--- config.mk ---
export PLATFORM = asap7
export DESIGN_NAME = store_lane_packer_flat
export DESIGN_NICKNAME = d
export VERILOG_FILES = /design/src/rtl/store_lane_packer_if.sv /design/src/rtl/store_lane_packer.sv /design/src/flat_wrapper.sv
export SDC_FILE = /design/constraint.sdc
export NUM_CORES = 1
export LEC_CHECK = 0
export BUFFER_PORTS_ARGS = -buffer_cell BUFx2_ASAP7_75t_R
export CAP_MARGIN = 15
export CORE_MARGIN = 0.75
export CORE_UTILIZATION = 55
export CORNER = BC
export DETAILED_ROUTE_END_ITERATION = 6
export PLACE_DENSITY = 0.9
export SYNTH_ARGS = -nofsm -noshare
export SYNTH_HDL_FRONTEND = slang
export SYNTH_SLANG_ARGS = --single-unit
--- constraint.sdc ---
# times in ps, capacitances in fF
create_clock -name clk -period 460 [get_ports clk]
set_clock_uncertainty 5 [all_clocks]
set_input_delay 0 -clock clk [delete_from_list [all_inputs] [get_ports clk]]
set_output_delay 0 -clock clk [all_outputs]
set_load 10 [all_outputs]
--- src/rtl/store_lane_packer_if.sv ---
// Store request / memory request bundle for store_lane_packer.
//   master : the MEM-stage and memory side (drives st_*, mem_addr_ok)
//   slave  : the packer (drives st_ready/st_err/st_badvaddr, mem_*, sb_*)
interface store_lane_packer_if #(
  parameter int unsigned DEPTH = 2
);
  localparam int unsigned CNT_W = $clog2(DEPTH) + 1;

  logic             st_valid;
  logic             st_ready;
  logic [31:0]      st_addr;
  logic [31:0]      st_data;
  logic [1:0]       st_size;
  logic             st_err;
  logic [31:0]      st_badvaddr;
  logic             mem_req;
  logic [31:0]      mem_addr;
  logic [31:0]      mem_wdata;
  logic [3:0]       mem_wstrb;
  logic             mem_addr_ok;
  logic             sb_empty;
  logic [CNT_W-1:0] sb_count;

  modport master (
    output st_valid, st_addr, st_data, st_size, mem_addr_ok,
    input  st_ready, st_err, st_badvaddr, mem_req, mem_addr, mem_wdata,
           mem_wstrb, sb_empty, sb_count
  );

  modport slave (
    input  st_valid, st_addr, st_data, st_size, mem_addr_ok,
    output st_ready, st_err, st_badvaddr, mem_req, mem_addr, mem_wdata,
           mem_wstrb, sb_empty, sb_count
  );
endinterface

--- src/rtl/store_lane_packer.sv ---
// Store lane packer: narrows a register value to byte/half/word, replicates
// it across byte lanes with a write strobe, and drains it in order to the
// data-SRAM port from a small circular store buffer.
// Ports:
//   clk    : rising-edge clock
//   resetn : asynchronous active-low reset
//   bus    : store request in (st_*), memory request out (mem_*),
//            buffer status (sb_empty, sb_count)
module store_lane_packer #(
  parameter int unsigned DEPTH = 2
) (
  input  logic                 clk,
  input  logic                 resetn,
  store_lane_packer_if.slave   bus
);
  localparam int unsigned PTR_W = $clog2(DEPTH);
  localparam int unsigned CNT_W = PTR_W + 1;

  typedef struct packed {
    logic [29:0] waddr;
    logic [31:0] wdata;
    logic [3:0]  wstrb;
  } sb_entry_t;

  sb_entry_t              entries_q [DEPTH];
  sb_entry_t              entries_d [DEPTH];
  logic [PTR_W-1:0]       wr_ptr_q, wr_ptr_d;
  logic [PTR_W-1:0]       rd_ptr_q, rd_ptr_d;
  logic [CNT_W-1:0]       count_q, count_d;
  logic                   err_q, err_d;
  logic [31:0]            badvaddr_q, badvaddr_d;

  logic                   ready_c;
  logic                   req_c;
  logic                   take_c;
  logic                   fault_c;
  logic                   push_c;
  logic                   pop_c;
  sb_entry_t              new_c;
  sb_entry_t              head_c;

  // Buffer status decoded purely from the registered count.
  assign ready_c = (count_q != CNT_W'(DEPTH));
  assign req_c   = (count_q != '0);
  assign head_c  = entries_q[rd_ptr_q];

  // Alignment check, lane packing and pointer/count next state.
  always_comb begin
    fault_c    = 1'b0;
    new_c      = '0;
    entries_d  = entries_q;
    wr_ptr_d   = wr_ptr_q;
    rd_ptr_d   = rd_ptr_q;
    count_d    = count_q;
    err_d      = 1'b0;
    badvaddr_d = '0;

    take_c = bus.st_valid && ready_c;
    pop_c  = req_c && bus.mem_addr_ok;

    new_c.waddr = bus.st_addr[31:2];
    unique case (bus.st_size)
      2'b00: begin
        new_c.wdata = {4{bus.st_data[7:0]}};
        new_c.wstrb = 4'b0001 << bus.st_addr[1:0];
      end
      2'b01: begin
        fault_c     = bus.st_addr[0];
        new_c.wdata = {2{bus.st_data[15:0]}};
        new_c.wstrb = bus.st_addr[1] ? 4'b1100 : 4'b0011;
      end
      2'b10: begin
        fault_c     = (bus.st_addr[1:0] != 2'b00);
        new_c.wdata = bus.st_data;
        new_c.wstrb = 4'b1111;
      end
      default: begin
        fault_c = 1'b1;
      end
    endcase

    push_c = take_c && !fault_c;

    // Faulting store completes the handshake but only raises the error pulse.
    if (take_c && fault_c) begin
      err_d      = 1'b1;
      badvaddr_d = bus.st_addr;
    end

    if (push_c) begin
      entries_d[wr_ptr_q] = new_c;
      wr_ptr_d            = wr_ptr_q + PTR_W'(1);
    end
    if (pop_c) begin
      rd_ptr_d = rd_ptr_q + PTR_W'(1);
    end
    count_d = count_q + CNT_W'(push_c) - CNT_W'(pop_c);
  end

  // Control state.
  always_ff @(posedge clk or negedge resetn) begin
    if (!resetn) begin
      wr_ptr_q   <= '0;
      rd_ptr_q   <= '0;
      count_q    <= '0;
      err_q      <= 1'b0;
      badvaddr_q <= '0;
    end else begin
      wr_ptr_q   <= wr_ptr_d;
      rd_ptr_q   <= rd_ptr_d;
      count_q    <= count_d;
      err_q      <= err_d;
      badvaddr_q <= badvaddr_d;
    end
  end

  // Entry storage; contents are only visible while the entry is occupied.
  always_ff @(posedge clk) begin
    entries_q <= entries_d;
  end

  // Head outputs are forced to zero while the buffer is empty, so a reset
  // clears them along with the count.
  assign bus.st_ready    = ready_c;
  assign bus.st_err      = err_q;
  assign bus.st_badvaddr = badvaddr_q;
  assign bus.mem_req     = req_c;
  assign bus.mem_addr    = req_c ? {head_c.waddr, 2'b00} : '0;
  assign bus.mem_wdata   = req_c ? head_c.wdata : '0;
  assign bus.mem_wstrb   = req_c ? head_c.wstrb : '0;
  assign bus.sb_empty    = !req_c;
  assign bus.sb_count    = count_q;
endmodule

--- src/flat_wrapper.sv ---
// flat-port wrapper written by rule: the top's interface ports become plain ports
module store_lane_packer_flat 
#(
  parameter int unsigned DEPTH = 2
)
  (clk, resetn, bus_st_valid, bus_st_addr, bus_st_data, bus_st_size, bus_mem_addr_ok, bus_st_ready, bus_st_err, bus_st_badvaddr, bus_mem_req, bus_mem_addr, bus_mem_wdata, bus_mem_wstrb, bus_sb_empty, bus_sb_count);
  store_lane_packer_if #(.DEPTH(DEPTH)) bus_i ();
  input  logic clk;
  input  logic resetn;
  input wire logic [$bits(bus_i.st_valid)-1:0] bus_st_valid;
  input wire logic [$bits(bus_i.st_addr)-1:0] bus_st_addr;
  input wire logic [$bits(bus_i.st_data)-1:0] bus_st_data;
  input wire logic [$bits(bus_i.st_size)-1:0] bus_st_size;
  input wire logic [$bits(bus_i.mem_addr_ok)-1:0] bus_mem_addr_ok;
  output wire logic [$bits(bus_i.st_ready)-1:0] bus_st_ready;
  output wire logic [$bits(bus_i.st_err)-1:0] bus_st_err;
  output wire logic [$bits(bus_i.st_badvaddr)-1:0] bus_st_badvaddr;
  output wire logic [$bits(bus_i.mem_req)-1:0] bus_mem_req;
  output wire logic [$bits(bus_i.mem_addr)-1:0] bus_mem_addr;
  output wire logic [$bits(bus_i.mem_wdata)-1:0] bus_mem_wdata;
  output wire logic [$bits(bus_i.mem_wstrb)-1:0] bus_mem_wstrb;
  output wire logic [$bits(bus_i.sb_empty)-1:0] bus_sb_empty;
  output wire logic [$bits(bus_i.sb_count)-1:0] bus_sb_count;
  assign bus_i.st_valid = bus_st_valid;
  assign bus_i.st_addr = bus_st_addr;
  assign bus_i.st_data = bus_st_data;
  assign bus_i.st_size = bus_st_size;
  assign bus_i.mem_addr_ok = bus_mem_addr_ok;
  assign bus_st_ready = bus_i.st_ready;
  assign bus_st_err = bus_i.st_err;
  assign bus_st_badvaddr = bus_i.st_badvaddr;
  assign bus_mem_req = bus_i.mem_req;
  assign bus_mem_addr = bus_i.mem_addr;
  assign bus_mem_wdata = bus_i.mem_wdata;
  assign bus_mem_wstrb = bus_i.mem_wstrb;
  assign bus_sb_empty = bus_i.sb_empty;
  assign bus_sb_count = bus_i.sb_count;
  store_lane_packer #(.DEPTH(DEPTH)) u_core (.clk(clk), .resetn(resetn), .bus(bus_i));
endmodule
--- asap7_excerpts/config.mk ---
# From asap7/config.mk (excerpt)
# The design's config.mk overrides what is set with ?=.
export DONT_USE_CELLS          = *x1p*_ASAP7* *xp*_ASAP7*
export DONT_USE_CELLS          += SDF* ICG*
export IO_PLACER_H             ?= M4
export IO_PLACER_V             ?= M5
export PLACE_DENSITY ?= 0.60
export MIN_ROUTING_LAYER       ?= M2
export MIN_CLK_ROUTING_LAYER   ?= M4
export MAX_ROUTING_LAYER       ?= M7
--- asap7_excerpts/tech.lef ---
# From asap7/lef/asap7_tech_1x_201209.lef (excerpt)
LAYER M1
  TYPE ROUTING ;
  DIRECTION VERTICAL ;
  PITCH 0.036 ;
  WIDTH 0.018 ;
END M1
LAYER M2
  TYPE ROUTING ;
  DIRECTION HORIZONTAL ;
  WIDTH 0.018 ;
  PITCH 0.045 0.036 ;
END M2
LAYER M3
  TYPE ROUTING ;
  DIRECTION VERTICAL ;
  PITCH 0.036 ;
  WIDTH 0.018 ;
END M3
LAYER M4
  TYPE ROUTING ;
  DIRECTION HORIZONTAL ;
  PITCH 0.048 ;
  WIDTH 0.024 ;
END M4
LAYER M5
  TYPE ROUTING ;
  DIRECTION VERTICAL ;
  PITCH 0.048 ;
  WIDTH 0.024 ;
END M5
LAYER M6
  TYPE ROUTING ;
  DIRECTION HORIZONTAL ;
  PITCH 0.064 ;
  WIDTH 0.032 ;
END M6
LAYER M7
  TYPE ROUTING ;
  DIRECTION VERTICAL ;
  PITCH 0.064 ;
  WIDTH 0.032 ;
  TYPE ROUTING ;
  DIRECTION VERTICAL ;
END M7
# From asap7/lef/asap7sc7p5t_28_R_1x_220121a.lef (excerpt)
SITE asap7sc7p5t
  CLASS CORE ;
  SIZE 0.054 BY 0.270 ;
END asap7sc7p5t
--- asap7_excerpts/setRC.tcl ---
# From asap7/setRC.tcl (excerpt)
# Resistance in kohm and capacitance in fF, per um of wire. Final timing uses extracted values instead.
set_layer_rc -layer M2 -resistance 4.62311E-02 -capacitance 1.84542E-01
set_layer_rc -layer M3 -resistance 3.63251E-02 -capacitance 1.53955E-01
set_layer_rc -layer M4 -resistance 2.03083E-02 -capacitance 1.89434E-01
set_layer_rc -layer M5 -resistance 1.93005E-02 -capacitance 1.71593E-01
set_layer_rc -layer M6 -resistance 1.18619E-02 -capacitance 1.76146E-01
set_layer_rc -layer M7 -resistance 1.25311E-02 -capacitance 1.47030E-01
set_wire_rc -signal -resistance 3.23151E-02 -capacitance 1.73323E-01
set_wire_rc -clock -resistance 5.13971E-02 -capacitance 1.44549E-01
--- asap7_excerpts/cells.lib ---
/* Excerpt of the cell library that the flow read, with its values unchanged. It holds, for a
   selection of cell families, the type with the most total area after synthesis of the first run.
   Some cells of the worst setup path after synthesis of the first run are included. Delay tables
   are given for some arcs of that path, cut to the rows and columns near its slews and loads. Of an
   arc's conditions, only those that set its delay on the path are kept. The other tables are
   samples, cut to their first index points. Units and nominal conditions, the same in each file,
   are given once. Everything else is left out. */
/* asap7/lib/NLDM/asap7sc7p5t_AO_RVT_FF_nldm_211120.lib.gz */
library (asap7sc7p5t_AO_RVT_FF_nldm_211120) {
  delay_model : table_lookup;
  capacitive_load_unit (1,ff);
  leakage_power_unit : "1pW";
  time_unit : "1ps";
  voltage_unit : "1V";
  input_threshold_pct_fall : 50;
  input_threshold_pct_rise : 50;
  nom_temperature : 0;
  nom_voltage : 0.77;
  output_threshold_pct_fall : 50;
  output_threshold_pct_rise : 50;
  slew_lower_threshold_pct_fall : 10;
  slew_lower_threshold_pct_rise : 10;
  slew_upper_threshold_pct_fall : 90;
  slew_upper_threshold_pct_rise : 90;
  operating_conditions (PVT_0P77V_0C) {
    process : 1;
    temperature : 0;
    voltage : 0.77;
  }
  lu_table_template (delay_template_7x7_x1) {
    variable_1 : input_net_transition;
    variable_2 : total_output_net_capacitance;
  }
  cell (AO21x1_ASAP7_75t_R) {
    area : 0.08748;
    leakage_power () {
      value : 82.0151;
    }
    pin (Y) {
      direction : output;
      function : "(A1 * A2) + (B)";
    }
    pin (A1) {
      direction : input;
      capacitance : 0.620008;
    }
    pin (A2) {
      direction : input;
      capacitance : 0.634173;
    }
    pin (B) {
      direction : input;
      capacitance : 0.634463;
    }
  }
  cell (AOI221x1_ASAP7_75t_R) {
    area : 0.20412;
    pin (Y) {
      direction : output;
      function : "(!A1 * !B1 * !C) + (!A1 * !B2 * !C) + (!A2 * !B1 * !C) + (!A2 * !B2 * !C)";
      timing () {
        related_pin : "A2";
        timing_sense : negative_unate;
        timing_type : combinational;
        when : "(A1 * !B1 * !B2 * !C)";
        cell_fall (delay_template_7x7_x1) {
          index_1 ("40, 80, 160, 320");
          index_2 ("1.44, 2.88, 5.76, 11.52");
          values ( \
            "21.7188, 28.1832, 40.0908, 63.2839", \
            "27.1347, 34.2475, 47.6265, 71.513", \
            "35.0133, 43.7775, 59.2991, 86.0652", \
            "46.2588, 57.3312, 76.2719, 108.439" \
          );
        }
      }
    }
    pin (A1) {
      direction : input;
      capacitance : 0.975663;
    }
    pin (A2) {
      direction : input;
      capacitance : 0.929709;
    }
    pin (B1) {
      direction : input;
      capacitance : 0.978058;
    }
    pin (B2) {
      direction : input;
      capacitance : 0.937198;
    }
    pin (C) {
      direction : input;
      capacitance : 0.953341;
    }
  }
}
/* asap7/lib/NLDM/asap7sc7p5t_INVBUF_RVT_FF_nldm_220122.lib.gz */
library (asap7sc7p5t_INVBUF_RVT_FF_nldm_211120) {
  lu_table_template (delay_template_7x7_x1) {
    variable_1 : input_net_transition;
    variable_2 : total_output_net_capacitance;
  }
  cell (INVx1_ASAP7_75t_R) {
    area : 0.04374;
    leakage_power () {
      value : 32.6162;
    }
    pin (Y) {
      direction : output;
      function : "!A";
      timing () {
        related_pin : "A";
        timing_sense : negative_unate;
        timing_type : combinational;
        cell_rise (delay_template_7x7_x1) {
          index_1 ("20, 40");
          index_2 ("11.52, 23.04");
          values ( \
            "38.7117, 68.7532", \
            "45.8807, 76.0423" \
          );
        }
      }
    }
    pin (A) {
      direction : input;
      capacitance : 0.683716;
    }
  }
}
/* asap7/lib/NLDM/asap7sc7p5t_OA_RVT_FF_nldm_211120.lib.gz */
library (asap7sc7p5t_OA_RVT_FF_nldm_211120) {
  lu_table_template (delay_template_7x7_x1) {
    variable_1 : input_net_transition;
    variable_2 : total_output_net_capacitance;
  }
  cell (OA211x2_ASAP7_75t_R) {
    area : 0.11664;
    leakage_power () {
      value : 109.87;
    }
    pin (Y) {
      direction : output;
      function : "(A1 * B * C) + (A2 * B * C)";
    }
    pin (A1) {
      direction : input;
      capacitance : 0.541166;
    }
    pin (A2) {
      direction : input;
      capacitance : 0.570419;
    }
    pin (B) {
      direction : input;
      capacitance : 0.437017;
    }
    pin (C) {
      direction : input;
      capacitance : 0.447261;
    }
  }
  cell (OA21x2_ASAP7_75t_R) {
    area : 0.10206;
    pin (Y) {
      direction : output;
      function : "(A1 * B) + (A2 * B)";
      timing () {
        related_pin : "A1";
        timing_sense : positive_unate;
        timing_type : combinational;
        cell_rise (delay_template_7x7_x1) {
          index_1 ("10, 20, 40");
          index_2 ("1.44, 2.88, 5.76");
          values ( \
            "17.2546, 19.8084, 24.1784", \
            "20.0816, 22.6091, 26.9702", \
            "24.225, 26.8158, 31.2289" \
          );
        }
      }
    }
    pin (A1) {
      direction : input;
      capacitance : 0.618357;
    }
    pin (A2) {
      direction : input;
      capacitance : 0.64849;
    }
    pin (B) {
      direction : input;
      capacitance : 0.636321;
    }
  }
}
/* asap7/lib/NLDM/asap7sc7p5t_SIMPLE_RVT_FF_nldm_211120.lib.gz */
library (asap7sc7p5t_SIMPLE_RVT_FF_nldm_250407) {
  lu_table_template (delay_template_7x7) {
    variable_1 : input_net_transition;
    variable_2 : total_output_net_capacitance;
  }
  cell (NAND2x1_ASAP7_75t_R) {
    area : 0.08748;
    cell_leakage_power : 73.0228;
    leakage_power () {
      value : 73.0228;
    }
    pin (Y) {
      direction : output;
      function : "(!A) + (!B)";
      timing () {
        related_pin : "B";
        timing_sense : negative_unate;
        timing_type : combinational;
        cell_rise (delay_template_7x7) {
          index_1 ("20, 40, 80, 160");
          index_2 ("1.44, 2.88");
          values ( \
            "12.84, 17.2648", \
            "16.99, 22.7989", \
            "23.0692, 30.6842", \
            "32.0535, 42.1948" \
          );
        }
      }
    }
    pin (A) {
      direction : input;
      capacitance : 1.07898;
    }
    pin (B) {
      direction : input;
      capacitance : 1.08055;
    }
  }
}
/* asap7/lib/NLDM/asap7sc7p5t_SEQ_RVT_FF_nldm_220123.lib */
library (asap7sc7p5t_SEQ_RVT_FF_nldm_220123) {
  lu_table_template (delay_template_7x7) {
    variable_1 : input_net_transition;
    variable_2 : total_output_net_capacitance;
  }
  power_lut_template (passive_power_template_7x1) {
    variable_1 : input_transition_time;
  }
  cell (DFFASRHQNx1_ASAP7_75t_R) {
    area : 0.37908;
    pin (QN) {
      direction : output;
      function : "IQN";
      timing () {
        related_pin : "CLK";
        timing_sense : non_unate;
        timing_type : rising_edge;
        cell_fall (delay_template_7x7) {
          index_1 ("5, 10");
          index_2 ("1.44, 2.88, 5.76");
          values ( \
            "40.4407, 46.7566, 56.3899", \
            "41.9779, 48.2945, 57.9249" \
          );
        }
      }
    }
    pin (CLK) {
      direction : input;
      capacitance : 0.503152;
    }
    pin (D) {
      direction : input;
      capacitance : 0.623429;
    }
    pin (RESETN) {
      direction : input;
      capacitance : 0.802909;
    }
    pin (SETN) {
      direction : input;
      capacitance : 1.16446;
    }
    ff (IQN,IQNN) {
      clear : "!SETN";
      clocked_on : "CLK";
      next_state : "!D";
      preset : "!RESETN";
    }
  }
  cell (DFFHQNx1_ASAP7_75t_R) {
    area : 0.2916;
    leakage_power () {
      value : 150.698;
    }
    pin (QN) {
      direction : output;
      function : "IQN";
    }
    pin (CLK) {
      direction : input;
      capacitance : 0.52201;
      internal_power () {
        when : "(!D * !QN)";
        fall_power (passive_power_template_7x1) {
          index_1 ("5, 10");
          values ( \
            "0.729938, 0.724046" \
          );
        }
      }
    }
    pin (D) {
      direction : input;
      capacitance : 0.62135;
    }
    ff (IQN,IQNN) {
      clocked_on : "CLK";
      next_state : "!D";
    }
  }
}
# Yosys cells after proc, flatten, opt, wreduce, memory -nomap -nowiden
# Cells that the tools add are included.
dict set report classes {
  n_reduce_logical 10
  n_eq_ne 3
  bitwise_logic 2
  add_sub_neg 4
  order_cmp 3
  mux 14
  shift 1
}
# op count
set op_table {}
lappend op_table {{$mux W66} 4}
lappend op_table {{$bwmux W132} 1}
lappend op_table {{$pmux W36 S3} 1}
lappend op_table {{$mux W32} 3}
lappend op_table {{$demux W66 S1} 1}
lappend op_table {{$mux W4} 2}
lappend op_table {{$logic_and A1 B1 Y1} 5}
lappend op_table {{$ge A2 B2 Y1 const B} 2}
lappend op_table {{$not A1 Y2} 2}
lappend op_table {{$reduce_bool A2 Y1} 2}
lappend op_table {{$shl A1 B2 Y4 const A} 1}
lappend op_table {{$pmux W1 S3} 1}
lappend op_table {{$add A1 B1 Y1 const B} 2}
lappend op_table {{$add A2 B1 Y2} 1}
lappend op_table {{$eq A2 B1 Y1 const B} 1}
lappend op_table {{$eq A2 B2 Y1 const B} 1}
lappend op_table {{$logic_not A1 Y1} 2}
lappend op_table {{$logic_not A2 Y1} 1}
lappend op_table {{$lt A2 B1 Y1 const B} 1}
lappend op_table {{$ne A2 B2 Y1 const B} 1}
lappend op_table {{$sub A2 B1 Y2} 1}
lappend op_table {{$mux W1} 1}
dict set report word_totals {
  ff_bits 169
  word_cells 48
  out_inout_bits 106
}

# Longest topological paths before layout
# Gate-level depths: netlist of the first run.
dict set report depth {
  depth_word 6
  ltp_mapped 7
  ltp_nobuf 4
}

# Worst setup path before layout of the first run
# OpenSTA, ideal clock, no wires.
dict set report synth_timing {
  path_kind {register -> register}
  start {register u_core.count_q[1], in the netlist u_core.bus.sb_count[1]}
  end {register u_core.entries_q[0] (netlist bit)}
  setup_slack_ps 225.1
  t_required_ps 440.0
  arrival_time_ps 214.9
  path_buffers 2
  path_stages_with_launch 7
  synth_period_minus_slack_ps 234.9
  path_cell_list {DFFASRHQNx1 INVx1 AOI221x1 NAND2x1 BUFx3 BUFx3 OA21x2}
}
dict set report synth_via {
  elab_chain_cells 3
}
# item line_no
set synth_lines {}
lappend synth_lines {{start, declared} store_lane_packer.sv:29} ;# logic [CNT_W-1:0] count_q, count_d;
lappend synth_lines {{start signal, assigned} store_lane_packer.sv:111} ;# count_q <= count_d;
lappend synth_lines {{$ne A2 B2 Y1} store_lane_packer.sv:43} ;# assign ready_c = (count_q != CNT_W'(DEPTH));
lappend synth_lines {{$logic_and A1 B1 Y1} store_lane_packer.sv:58} ;# take_c = bus.st_valid && ready_c;
lappend synth_lines {{$logic_and A1 B1 Y1} store_lane_packer.sv:82} ;# push_c = take_c && !fault_c;
lappend synth_lines {{end signal, assigned} store_lane_packer.sv:119} ;# entries_q <= entries_d;
lappend synth_lines {{end, declared} store_lane_packer.sv:25} ;# sb_entry_t entries_q [DEPTH];
# No other way between the ends.
# A chain may end at the register's enable or synchronous reset.

# Worst setup path after layout of the first run
dict set report layout_timing {
  start {register u_core.count_q[0], in the netlist u_core.bus.sb_count[0]}
  end {output port bus_mem_addr[6]}
}
dict set report layout_via {
  elab_chain_cells 2
}
# item line_no
set layout_lines {}
lappend layout_lines {{$reduce_bool A2 Y1} store_lane_packer.sv:44} ;# assign req_c = (count_q != '0);
lappend layout_lines {{$mux W32} store_lane_packer.sv:128} ;# assign bus.mem_addr = req_c ? {head_c.waddr, 2'b00} : '0;
lappend layout_lines {{end, declared} flat_wrapper.sv:19} ;# output wire logic [$bits(bus_i.mem_addr)-1:0] bus_mem_addr;
# No other way between the ends.

# Use of the excerpt's cells after synthesis of the first run
# cell_type count area_um2
set synth_cells_by_type {}
lappend synth_cells_by_type {DFFHQNx1 132 38.491}
lappend synth_cells_by_type {DFFASRHQNx1 37 14.026}
lappend synth_cells_by_type {AO21x1 107 9.360}
lappend synth_cells_by_type {OA211x2 67 7.815}
lappend synth_cells_by_type {INVx1 146 6.386}
lappend synth_cells_by_type {NAND2x1 73 6.386}
lappend synth_cells_by_type {OA21x2 60 6.124}
lappend synth_cells_by_type {AOI221x1 1 0.204}
lappend synth_cells_by_type {{other types (20)} 299 28.475}
lappend synth_cells_by_type {total 922 117.267}

# Cell delays on the worst setup path before layout of the first run
# OpenSTA, ideal clock, no wires.
dict set report synth_path_start {
  path_kind {register -> register}
  launch_clk_at_ps 0.0
}
# cell_type pins edges in_slew_ps load_fF arc_delay_ps
set synth_path_arcs {}
lappend synth_path_arcs {DFFASRHQNx1 {CLK to QN} {rise to fall} 0.0 3.02 45.7}
lappend synth_path_arcs {INVx1 {A to Y} {fall to rise} 27.5 13.57 46.7}
lappend synth_path_arcs {AOI221x1 {A2 to Y} {rise to fall} 82.9 4.18 40.7}
lappend synth_path_arcs {NAND2x1 {B to Y} {fall to rise} 57.3 1.85 21.5}
lappend synth_path_arcs {BUFx3 {A to Y} {rise to rise} 24.9 7.31 22.7}
lappend synth_path_arcs {BUFx3 {A to Y} {rise to rise} 18.0 6.14 20.2}
lappend synth_path_arcs {OA21x2 {A1 to Y} {rise to rise} 15.6 0.62 17.4}
dict set report synth_path_end {
  arrival_time_ps 214.9
  t_required_ps 440.0
  setup_slack_ps 225.1
}

==> flow_metrics.tcl, run 1 <==
set metrics [dict create \
    crit_path_end_kind "output pin" \
    clk_path_buf_depth 2 \
    p_clk_share_pct 15.3 \
    cts_tree "done" \
    grt_usage_pct 14.3 \
    ff2ff_setup_slack_ps 140 \
    grt_overflow 0 \
    cp.arrival_ps 326 \
    worstReg2RegStart "u_core.bus.sb_count[1]" \
    fmaxAchievable_mhz 3020 \
    drt_first_pass_iters 4 \
    hold_viol_final 0 \
    synth_flop_cell "DFFHQNx1" \
    die_h_um 16.1 \
    vias 10800 \
    synth_seq_cells 169 \
    final_area_sq_um 158 \
    p_leak_nw 89.1 \
    die_area_sq_um 259 \
    die_x_um 16.1 \
    dp_cells 1167 \
    synth.top_cell.area_share_pct 32.8 \
    cts_root_buffer "BUFx4" \
    internal-power_mw 1.84 \
    criticalPathCategory "reg -> out" \
    cap_violations 0 \
    seq_area_frac_synth_pct 44.8 \
    dp_hpwl_mm 1.65 \
    synthTopCellsByArea "DFFHQNx1, DFFASRHQNx1, AO21x1, OA211x2, INVx1" \
    final_cell_count_no_fill 1519 \
    postSynthCellCount 922 \
    async_reset_ff_share_pct 21.9 \
    setup_tns_ps 0 \
    post-route-period-util_pct 71.9 \
    clock_sinks 169 \
    reg2reg_depth 7 \
    gp_congestion 0.586 \
    final_antenna_net_count 0 \
    yosys_warnings 1 \
    grt_pass1_vias 9673 \
    numCtsBuffers 17 \
    required_ps 455 \
    tightest_slew_ps 213 \
    sw_frac_of_total_pct 42.6 \
    finalNetCount 1470 \
    place_area_sq_um 129 \
    wire_per_inst_um 2.17 \
    row_count 53 \
    ctsHtreeMaxLevel 4 \
    ir_drop_mv 6.96 \
    path_max_fanout 40 \
    yosysMostFrequentCell "INVx1" \
    grt_max_degree 84 \
    yosysUniqueCellTypes 28 \
    initial_utilization_pct 56.2 \
    seq_area_sq_um 52.5 \
    yosys.area.top_type "DFFHQNx1" \
    min_to "u_core.entries_q[7]" \
    core_sq_um 209 \
    start_kind "flop" \
    drt-total-wl_mm 3.30 \
    power_per_cell_area_nw_per_um2 20200 \
    drtIter0Drc 319 \
    path_clk_slew_ps 15 \
    syn_area_sq_um 117 \
    n_antenna_cell 0 \
    rsz0062_at_grt "no" \
    viasPerCell 7.14 \
    clk_latency_ps 64 \
    synth_common_cells "INVx1, DFFHQNx1, AO21x1" \
    power_frac_comb_pct 50.1 \
    hold_slack_ps 0.949 \
    postSynthAreaPerCell_sq_um 0.127 \
    io_pins 176 \
    final-max-slew-violation-count 0 \
    nFillCells 790 \
    hold-path-cell-count 6 \
    setup_viol 0 \
    status "finished clean" \
    maxSlewHeadroom_pct 33.3 \
    p_seq_share_pct 34.7 \
    r2r_end "u_core.entries_q[34]" \
    post-route-min-period_ps 331 \
    drc 0 \
    area_growth_pct 34.9 \
    port_buffers 173 \
    hold_path.class "in -> reg" \
    layout-drive-gt1-share_pct 51.7 \
    p_sw_mw 1.36 \
    grt_pass1_wl_mm 4.78 \
    multi_input_area_sq_um 51.8 \
    hold_start "bus_st_data[3]" \
]
## power groups by stage
stage / logic, mW / registers (mW) / clock network, mW
2_1_floorplan: 1.30 / 1.08 / 0
3_3_place_gp: 1.46 / 1.11 / 0
3_5_place_dp: 1.47 / 1.12 / 0
4_1_cts: 1.53 / 1.10 / 0.485
5_1_grt: 1.65 / 1.12 / 0.503
6_report: 1.60 / 1.11 / 0.488
## metal layers
layer | vias up | GRT usage, % | routed length, um
M1 | 3974 | - | -
M2 | 5684 | 28.7 | 937
M3 | 982 | 32.3 | 1790
M4 | 183 | 3.91 | 427
M5 | 10 | 4.34 | 136
M6 | 10 | 0 | 4
M7 | - | 0 | 10
## cells by family (layout without fill, tap and decap cells)
family / Yosys count / count (layout) / share of synthesized area, %
compound gates: 310 / 310 / 27.9
xor+xnor: 2 / 2 / 0.274
buf+inv: 228 / 682 / 11.1
flops: 169 / 169 / 44.8
other cells: 2 / 39 / 0.0746
simple gates: 211 / 211 / 16.0
## placed cells by master (no fill, tap or decap), types with 8 or more instances in the layout
cell / count
BUFx2: 493
OAI21x1: 21
AO21x1: 107
OA21x2: 60
INVx1: 145
DFFASRHQNx1: 37
AO21x2: 8
OA211x2: 67
NAND2x1: 71
AND3x1: 63
AOI22x1: 8
AOI21x1: 20
AND2x2: 52
TIEHIx1: 37
BUFx10: 16
DFFHQNx1: 132
AO22x1: 16
AND4x1: 17
## flip-flops by register name (all words and copies together), names as in the netlist
register	flops
u_core.bus.sb_count	2
u_core.bus.st_badvaddr	32
u_core.bus.st_err	1
u_core.entries_q	132
u_core.rd_ptr_q	1
u_core.wr_ptr_q	1
## worst max path at each step
stage / startpoint / endpoint / slack, ps / cells after the start
finish: u_core.bus.sb_count[0] / bus_mem_addr[6] / 129 / 4
global route: u_core.bus.sb_count[0] / bus_mem_addr[6] / 124 / 4
floorplan: u_core.bus.sb_count[1] / u_core.entries_q[0] / 225 / 6
CTS: u_core.rd_ptr_q / bus_mem_addr[18] / 140 / 4
global placement: u_core.bus.sb_count[1] / u_core.entries_q[0] / 174 / 6
detailed placement: u_core.bus.sb_count[1] / u_core.entries_q[18] / 170 / 6
## critical path: stages, from the launching register on
cell	delay, ps
DFFASRHQNx1	62
NAND2x1	71
BUFx3	51
OA211x2	29
BUFx2	27
## stage by stage
step                      util [%]  setup WS (ps)  power [mW]
after global placement        62.0            174        2.57
final                         75.8            129        3.20
after detailed placement      62.0            170        2.59
after global routing          75.8            124        3.27
after floorplan                  -            225        2.37
after CTS                     73.1            140        3.12
## final cells by class
class / count / share of cell area [%]
timing repair buffer: 504 / 23.5
tie: 39 / 1.08
multi-input combinational: 523 / 32.8
tap: 106 / 1.95
inverter: 146 / 4.05
sequential: 169 / 33.2
clock inverter: 13 / 1.10
clock buffer: 19 / 2.35
## repair_timing
item / in CTS / in global routing
hold endpoints to repair: 204 / 51
setup buffers: 0 / 0
gates resized for setup: 0 / 0
hold buffers: 241 / 79
Power figures use the tool's default switching activity.
==> run 2, diff against run 1 <==
==> constraint.sdc (replaced) <==
# times in ps, capacitances in fF
create_clock -name clk -period 350 [get_ports clk]
set_clock_uncertainty 5 [all_clocks]
set_input_delay 0 -clock clk [delete_from_list [all_inputs] [get_ports clk]]
set_output_delay 0 -clock clk [all_outputs]
set_load 10 [all_outputs]
==> flow_metrics.tcl, run 2 (same netlist as run 1, synthesis figures left out) <==
set metrics [dict create \
    clk_path_buf_depth 2 \
    dp_hpwl_mm 1.66 \
    criticalPathCategory "reg -> out" \
    wire_per_inst_um 2.14 \
    worstReg2RegStart "u_core.bus.sb_count[1]" \
    rsz0062_at_grt "no" \
    vias 10800 \
    ff2ff_setup_slack_ps 72 \
    grt_max_degree 81 \
    die_area_sq_um 259 \
    path_max_fanout 57 \
    drt-total-wl_mm 3.27 \
    final_area_sq_um 159 \
    path_clk_slew_ps 14 \
    layout-drive-gt1-share_pct 52.0 \
    reg2reg_depth 7 \
    hold_start "bus_st_addr[1]" \
    max_stage_delay_ps 62 \
    die_h_um 16.1 \
    ir_drop_mv 7.89 \
    n_antenna_cell 0 \
    drt_first_pass_iters 4 \
    p_leak_nw 89.6 \
    min_to "u_core.bus.st_badvaddr[1]" \
    final_antenna_net_count 0 \
    path_cells "NAND2x1 > BUFx3 > OA211x2 > BUFx2" \
    regMostFlops "u_core.entries_q" \
    required_ps 345 \
    largest_reg_flops 132 \
    crit_path_end_kind "output pin" \
    layout_commonest_cell "BUFx2" \
    cts_tree "done" \
    tightest_slew_ps 167 \
    viasPerCell 7.06 \
    post-route-period-util_pct 86.7 \
    post-route-min-period_ps 303 \
    maxSlewHeadroom_pct 47.7 \
    hold_path.class "in -> reg" \
    cts_root_buffer "BUFx4" \
    core_sq_um 209 \
    use_m4_pct 3.81 \
    cp.arrival_ps 298 \
    m3_usage_pct 31.7 \
    initial_utilization_pct 56.2 \
    hold-path-cell-count 6 \
    start_kind "flop" \
    fmaxAchievable_mhz 3300 \
    place_area_sq_um 130 \
    final_cell_mix "BUFx2, INVx1, DFFHQNx1" \
    die_x_um 16.1 \
    r2r_end "u_core.entries_q[124]" \
    numCtsBuffers 17 \
    gr-usage-m2_pct 29.0 \
    cap_violations 0 \
    grt_usage_pct 14.2 \
    drc 0 \
    hold_viol_final 0 \
    finalNetCount 1480 \
    nFillCells 735 \
    grt_pass1_wl_mm 4.75 \
    power_per_cell_area_nw_per_um2 26400 \
    crit_slowest_cell "DFFASRHQNx1" \
    area_growth_pct 35.5 \
    final-max-slew-violation-count 0 \
    grt_pass1_vias 9697 \
    port_buffers 173 \
    io_pins 176 \
    clock_sinks 169 \
    clk_latency_ps 65 \
    status "finished clean" \
    grt_overflow 0 \
    drtIter0Drc 275 \
    gp_congestion 0.580 \
    setup_tns_ps 0 \
    busiest_layer "M3" \
    ctsHtreeMaxLevel 4 \
    row_count 53 \
    setup_viol 0 \
]
## run 2: cell types whose count changed in the layout (fill, tap and decap cells not counted)
cell	previous run	this run
BUFx6f	5	4
CKINVDCx6p67	2	1
BUFx2	493	501
CKINVDCx5p33	0	1
BUFx3	6	9
INVx3	3	2
INVx6	1	0
INVx5	6	8
## run 2: layout make-up
cell class                      count  area (sq um)  area share, %
Clock buffer                       19          3.72           2.34
Clock inverter                     13          1.72           1.08
Inverter                          146          6.40           4.03
Multi-Input combinational cell    523          51.8           32.6
Sequential cell                   169          52.5           33.1
Tap cell                          106          3.09           1.95
Tie cell                           39          1.71           1.07
Timing Repair Buffer              514          37.9           23.9
## run 2: worst max-delay path by stage
stage / start / endpoint / slack, ps / cells after the start
global placement: u_core.bus.sb_count[1] / u_core.entries_q[44] / 97 / 6
CTS: u_core.bus.sb_count[0] / bus_mem_addr[22] / 59 / 4
finish: u_core.bus.sb_count[0] / bus_mem_wdata[24] / 47 / 4
floorplan: u_core.bus.sb_count[1] / u_core.entries_q[0] / 115 / 6
global route: u_core.bus.sb_count[0] / bus_mem_wdata[24] / 41 / 4
detailed placement: u_core.bus.sb_count[1] / u_core.entries_q[44] / 89 / 6
## run 2: layer usage
layer  wire (um)  vias up
M7             1        -
M2           915     5603
M1             -     3994
M4           441      186
M5           137        4
M6             1        2
M3          1770     1002
## run 2: timing repair
action / CTS / global route
setup buffers: 0 / 0
gates resized for setup: 0 / 0
hold buffers: 241 / 87
hold endpoints to repair: 204 / 55
## run 2: through the flow
stage          instances  hold slack [ps]  setup slack [ps]  power, mW  util (%)
4_1_cts             1442            -36.0              58.9       4.09      73.1
3_5_place_dp        1169             11.8              89.2       3.39      62.1
2_1_floorplan        959            -21.9               115       3.12         -
5_1_grt             1529            0.606              41.1       4.29      76.1
3_3_place_gp        1169             11.5              96.7       3.37      62.1
6_report            1529             1.14              46.7       4.20      76.1
## run 2: worst max-delay path, delay by kind of cell (launching register included)
| family | cells | cell delay [ps] |
|---|---|---|
| buffers and inverters | 2 | 77 |
| AND/OR/NAND/NOR | 1 | 46 |
| AO/OA/AOI/OAI | 1 | 32 |
| flip-flops | 1 | 62 |
## run 2: where the power goes
| group | switching, mW | internal, mW | leakage [nW] |
|---|---|---|---|
| Combinational | 1.29 | 0.845 | 61.0 |
| Sequential | 0.184 | 1.24 | 24.1 |
| Clock | 0.315 | 0.324 | 4.55 |
==> run 3, diff against run 2 <==
==> constraint.sdc (replaced) <==
# times in ps, capacitances in fF
create_clock -name clk -period 340 [get_ports clk]
set_clock_uncertainty 5 [all_clocks]
set_input_delay 0 -clock clk [delete_from_list [all_inputs] [get_ports clk]]
set_output_delay 0 -clock clk [all_outputs]
set_load 10 [all_outputs]
==> flow_metrics.tcl, run 3 (same netlist as run 1, synthesis figures left out) <==
set metrics [dict create \
    cts_hold_buf 241 \
    core_sq_um 209 \
    final-max-slew-violation-count 43 \
    grt_overflow 0 \
    cts_setup_buffers 0 \
    final_area_sq_um 158 \
    cap_violations 0 \
    die_area_sq_um 259 \
    vias 10600 \
    hold_viol_final 0 \
    grt_max_degree 123 \
    grt_pass1_vias 9621 \
    grt_usage_pct 13.9 \
    hold_path.class "in -> reg" \
    drtIter0Drc 303 \
    p_leak_nw 89.2 \
    fin_util_pct 75.7 \
    path_max_fanout 122 \
    power_per_cell_area_nw_per_um2 27600 \
    initial_utilization_pct 56.2 \
    clk_path_buf_depth 2 \
    gp_congestion 0.571 \
    hold_slack_ps 1.64 \
    nFillCells 826 \
    n_antenna_cell 0 \
    drt_first_pass_iters 4 \
    multi_input_area_sq_um 51.8 \
    cts_tree "done" \
    setup_ws_ps -61.8 \
    final_cell_mix "BUFx2, INVx1, DFFHQNx1" \
    port_buffers 173 \
    viasPerCell 6.98 \
    maxSlewHeadroom_pct -8.04 \
    required_ps 335 \
    setup_tns_ps -1854 \
    wire_per_inst_um 2.11 \
    finalPower_mw 4.36 \
    path_cells "BUFx24 > NAND2x1 > OA211x2 > BUFx2" \
    final_antenna_net_count 0 \
    dp_hpwl_mm 1.64 \
    ir_drop_mv 10.2 \
    io_pins 176 \
    grt_pass1_wl_mm 4.68 \
    finalNetCount 1464 \
    row_count 53 \
    layout-drive-gt1-share_pct 51.4 \
    die_x_um 16.1 \
    clock_sinks 169 \
    largest_reg_flops 132 \
    criticalPathCategory "reg -> out" \
    start_kind "flop" \
    violations "slew limit, setup timing" \
    crit_path_end_kind "output pin" \
    cts_root_buffer "BUFx4" \
    cts_resized 0 \
    fmaxAchievable_mhz 2490 \
    seq_area_sq_um 52.5 \
    setup_viol 43 \
    regMostFlops "u_core.entries_q" \
    tightest_slew_ps 346 \
    clk_latency_ps 64 \
    post-route-min-period_ps 402 \
    ctsHtreeMaxLevel 4 \
    cp.arrival_ps 397 \
    die_h_um 16.1 \
    numCtsBuffers 17 \
    place_area_sq_um 130 \
    drt-total-wl_mm 3.20 \
    layout_commonest_cell "BUFx2" \
    crit_slowest_cell "DFFASRHQNx1" \
    path_clk_slew_ps 13 \
    status "finished with violations" \
    max_stage_delay_ps 79 \
    area_growth_pct 34.7 \
    drc 0 \
    post-route-period-util_pct 118 \
]
[run 3: cell count changes in the layout (fill, tap and decap cells not counted)]
cell	delta
BUFx12	+1
BUFx3	+3
CKINVDCx5p33	+1
BUFx2	-17
INVx3	-1
BUFx8	+1
INVx4	+3
INVx5	-5
BUFx24	+1
BUFx6f	-3
CKINVDCx6p67	-1
[run 3: layout make-up]
class                   instances  area share [%]
clock buffers                  21            2.61
clock inverters                10           0.868
inverters                     146            4.05
multi-input cells             523            32.8
flip-flops and latches        169            33.3
well taps                     106            1.96
tie cells                      39            1.08
repair buffers                498            23.4
[run 3: critical path: cells and delay by family, from the launching register on]
kind	cells	cell delay [ps]
AO/OA/AOI/OAI	1	24
AND/OR/NAND/NOR	1	53
buffers and inverters	2	68
flip-flops	1	79
[run 3: path summary, 6_finish.rpt]
path | from | endpoint | slack [ps] | cells past startpoint
setup / recovery | u_core.rd_ptr_q | bus_mem_addr[9] | -62 | 4
min in group asynchronous | resetn | u_core.bus.st_badvaddr[8] | 9 | 6
hold reg to reg | u_core.entries_q[69] | u_core.entries_q[69] | 32 | 1
setup reg to reg | u_core.bus.sb_count[0] | u_core.bus.st_badvaddr[30] | 80 | 5
max in group asynchronous | resetn | u_core.bus.st_badvaddr[30] | 285 | 6
hold / removal | bus_st_data[2] | u_core.entries_q[72] | 2 | 6
[run 3: layer usage]
layer	up-vias	wire (um)	global-route usage (%)
M2	5546	948	28.8
M7	-	0	0
M1	3961	-	-
M5	6	124	3.88
M3	886	1740	31.3
M4	157	379	3.16
M6	0	5	0
[run 3: report_power, final]
| part | internal (mW) | leakage [nW] | switching (mW) | total, mW |
|---|---|---|---|---|
| registers | 1.28 | 24.1 | 0.196 | 1.47 |
| logic | 0.909 | 60.5 | 1.31 | 2.22 |
| clock network | 0.357 | 4.65 | 0.313 | 0.670 |
[run 3: through the flow]
| step | setup slack, ps | instances |
|---|---|---|
| after floorplan | 105 | 959 |
| after global placement | 96.0 | 1170 |
| after detailed placement | 93.2 | 1170 |
| after CTS | 62.8 | 1442 |
| after global routing | -4.19 | 1512 |
| final | -61.8 | 1512 |
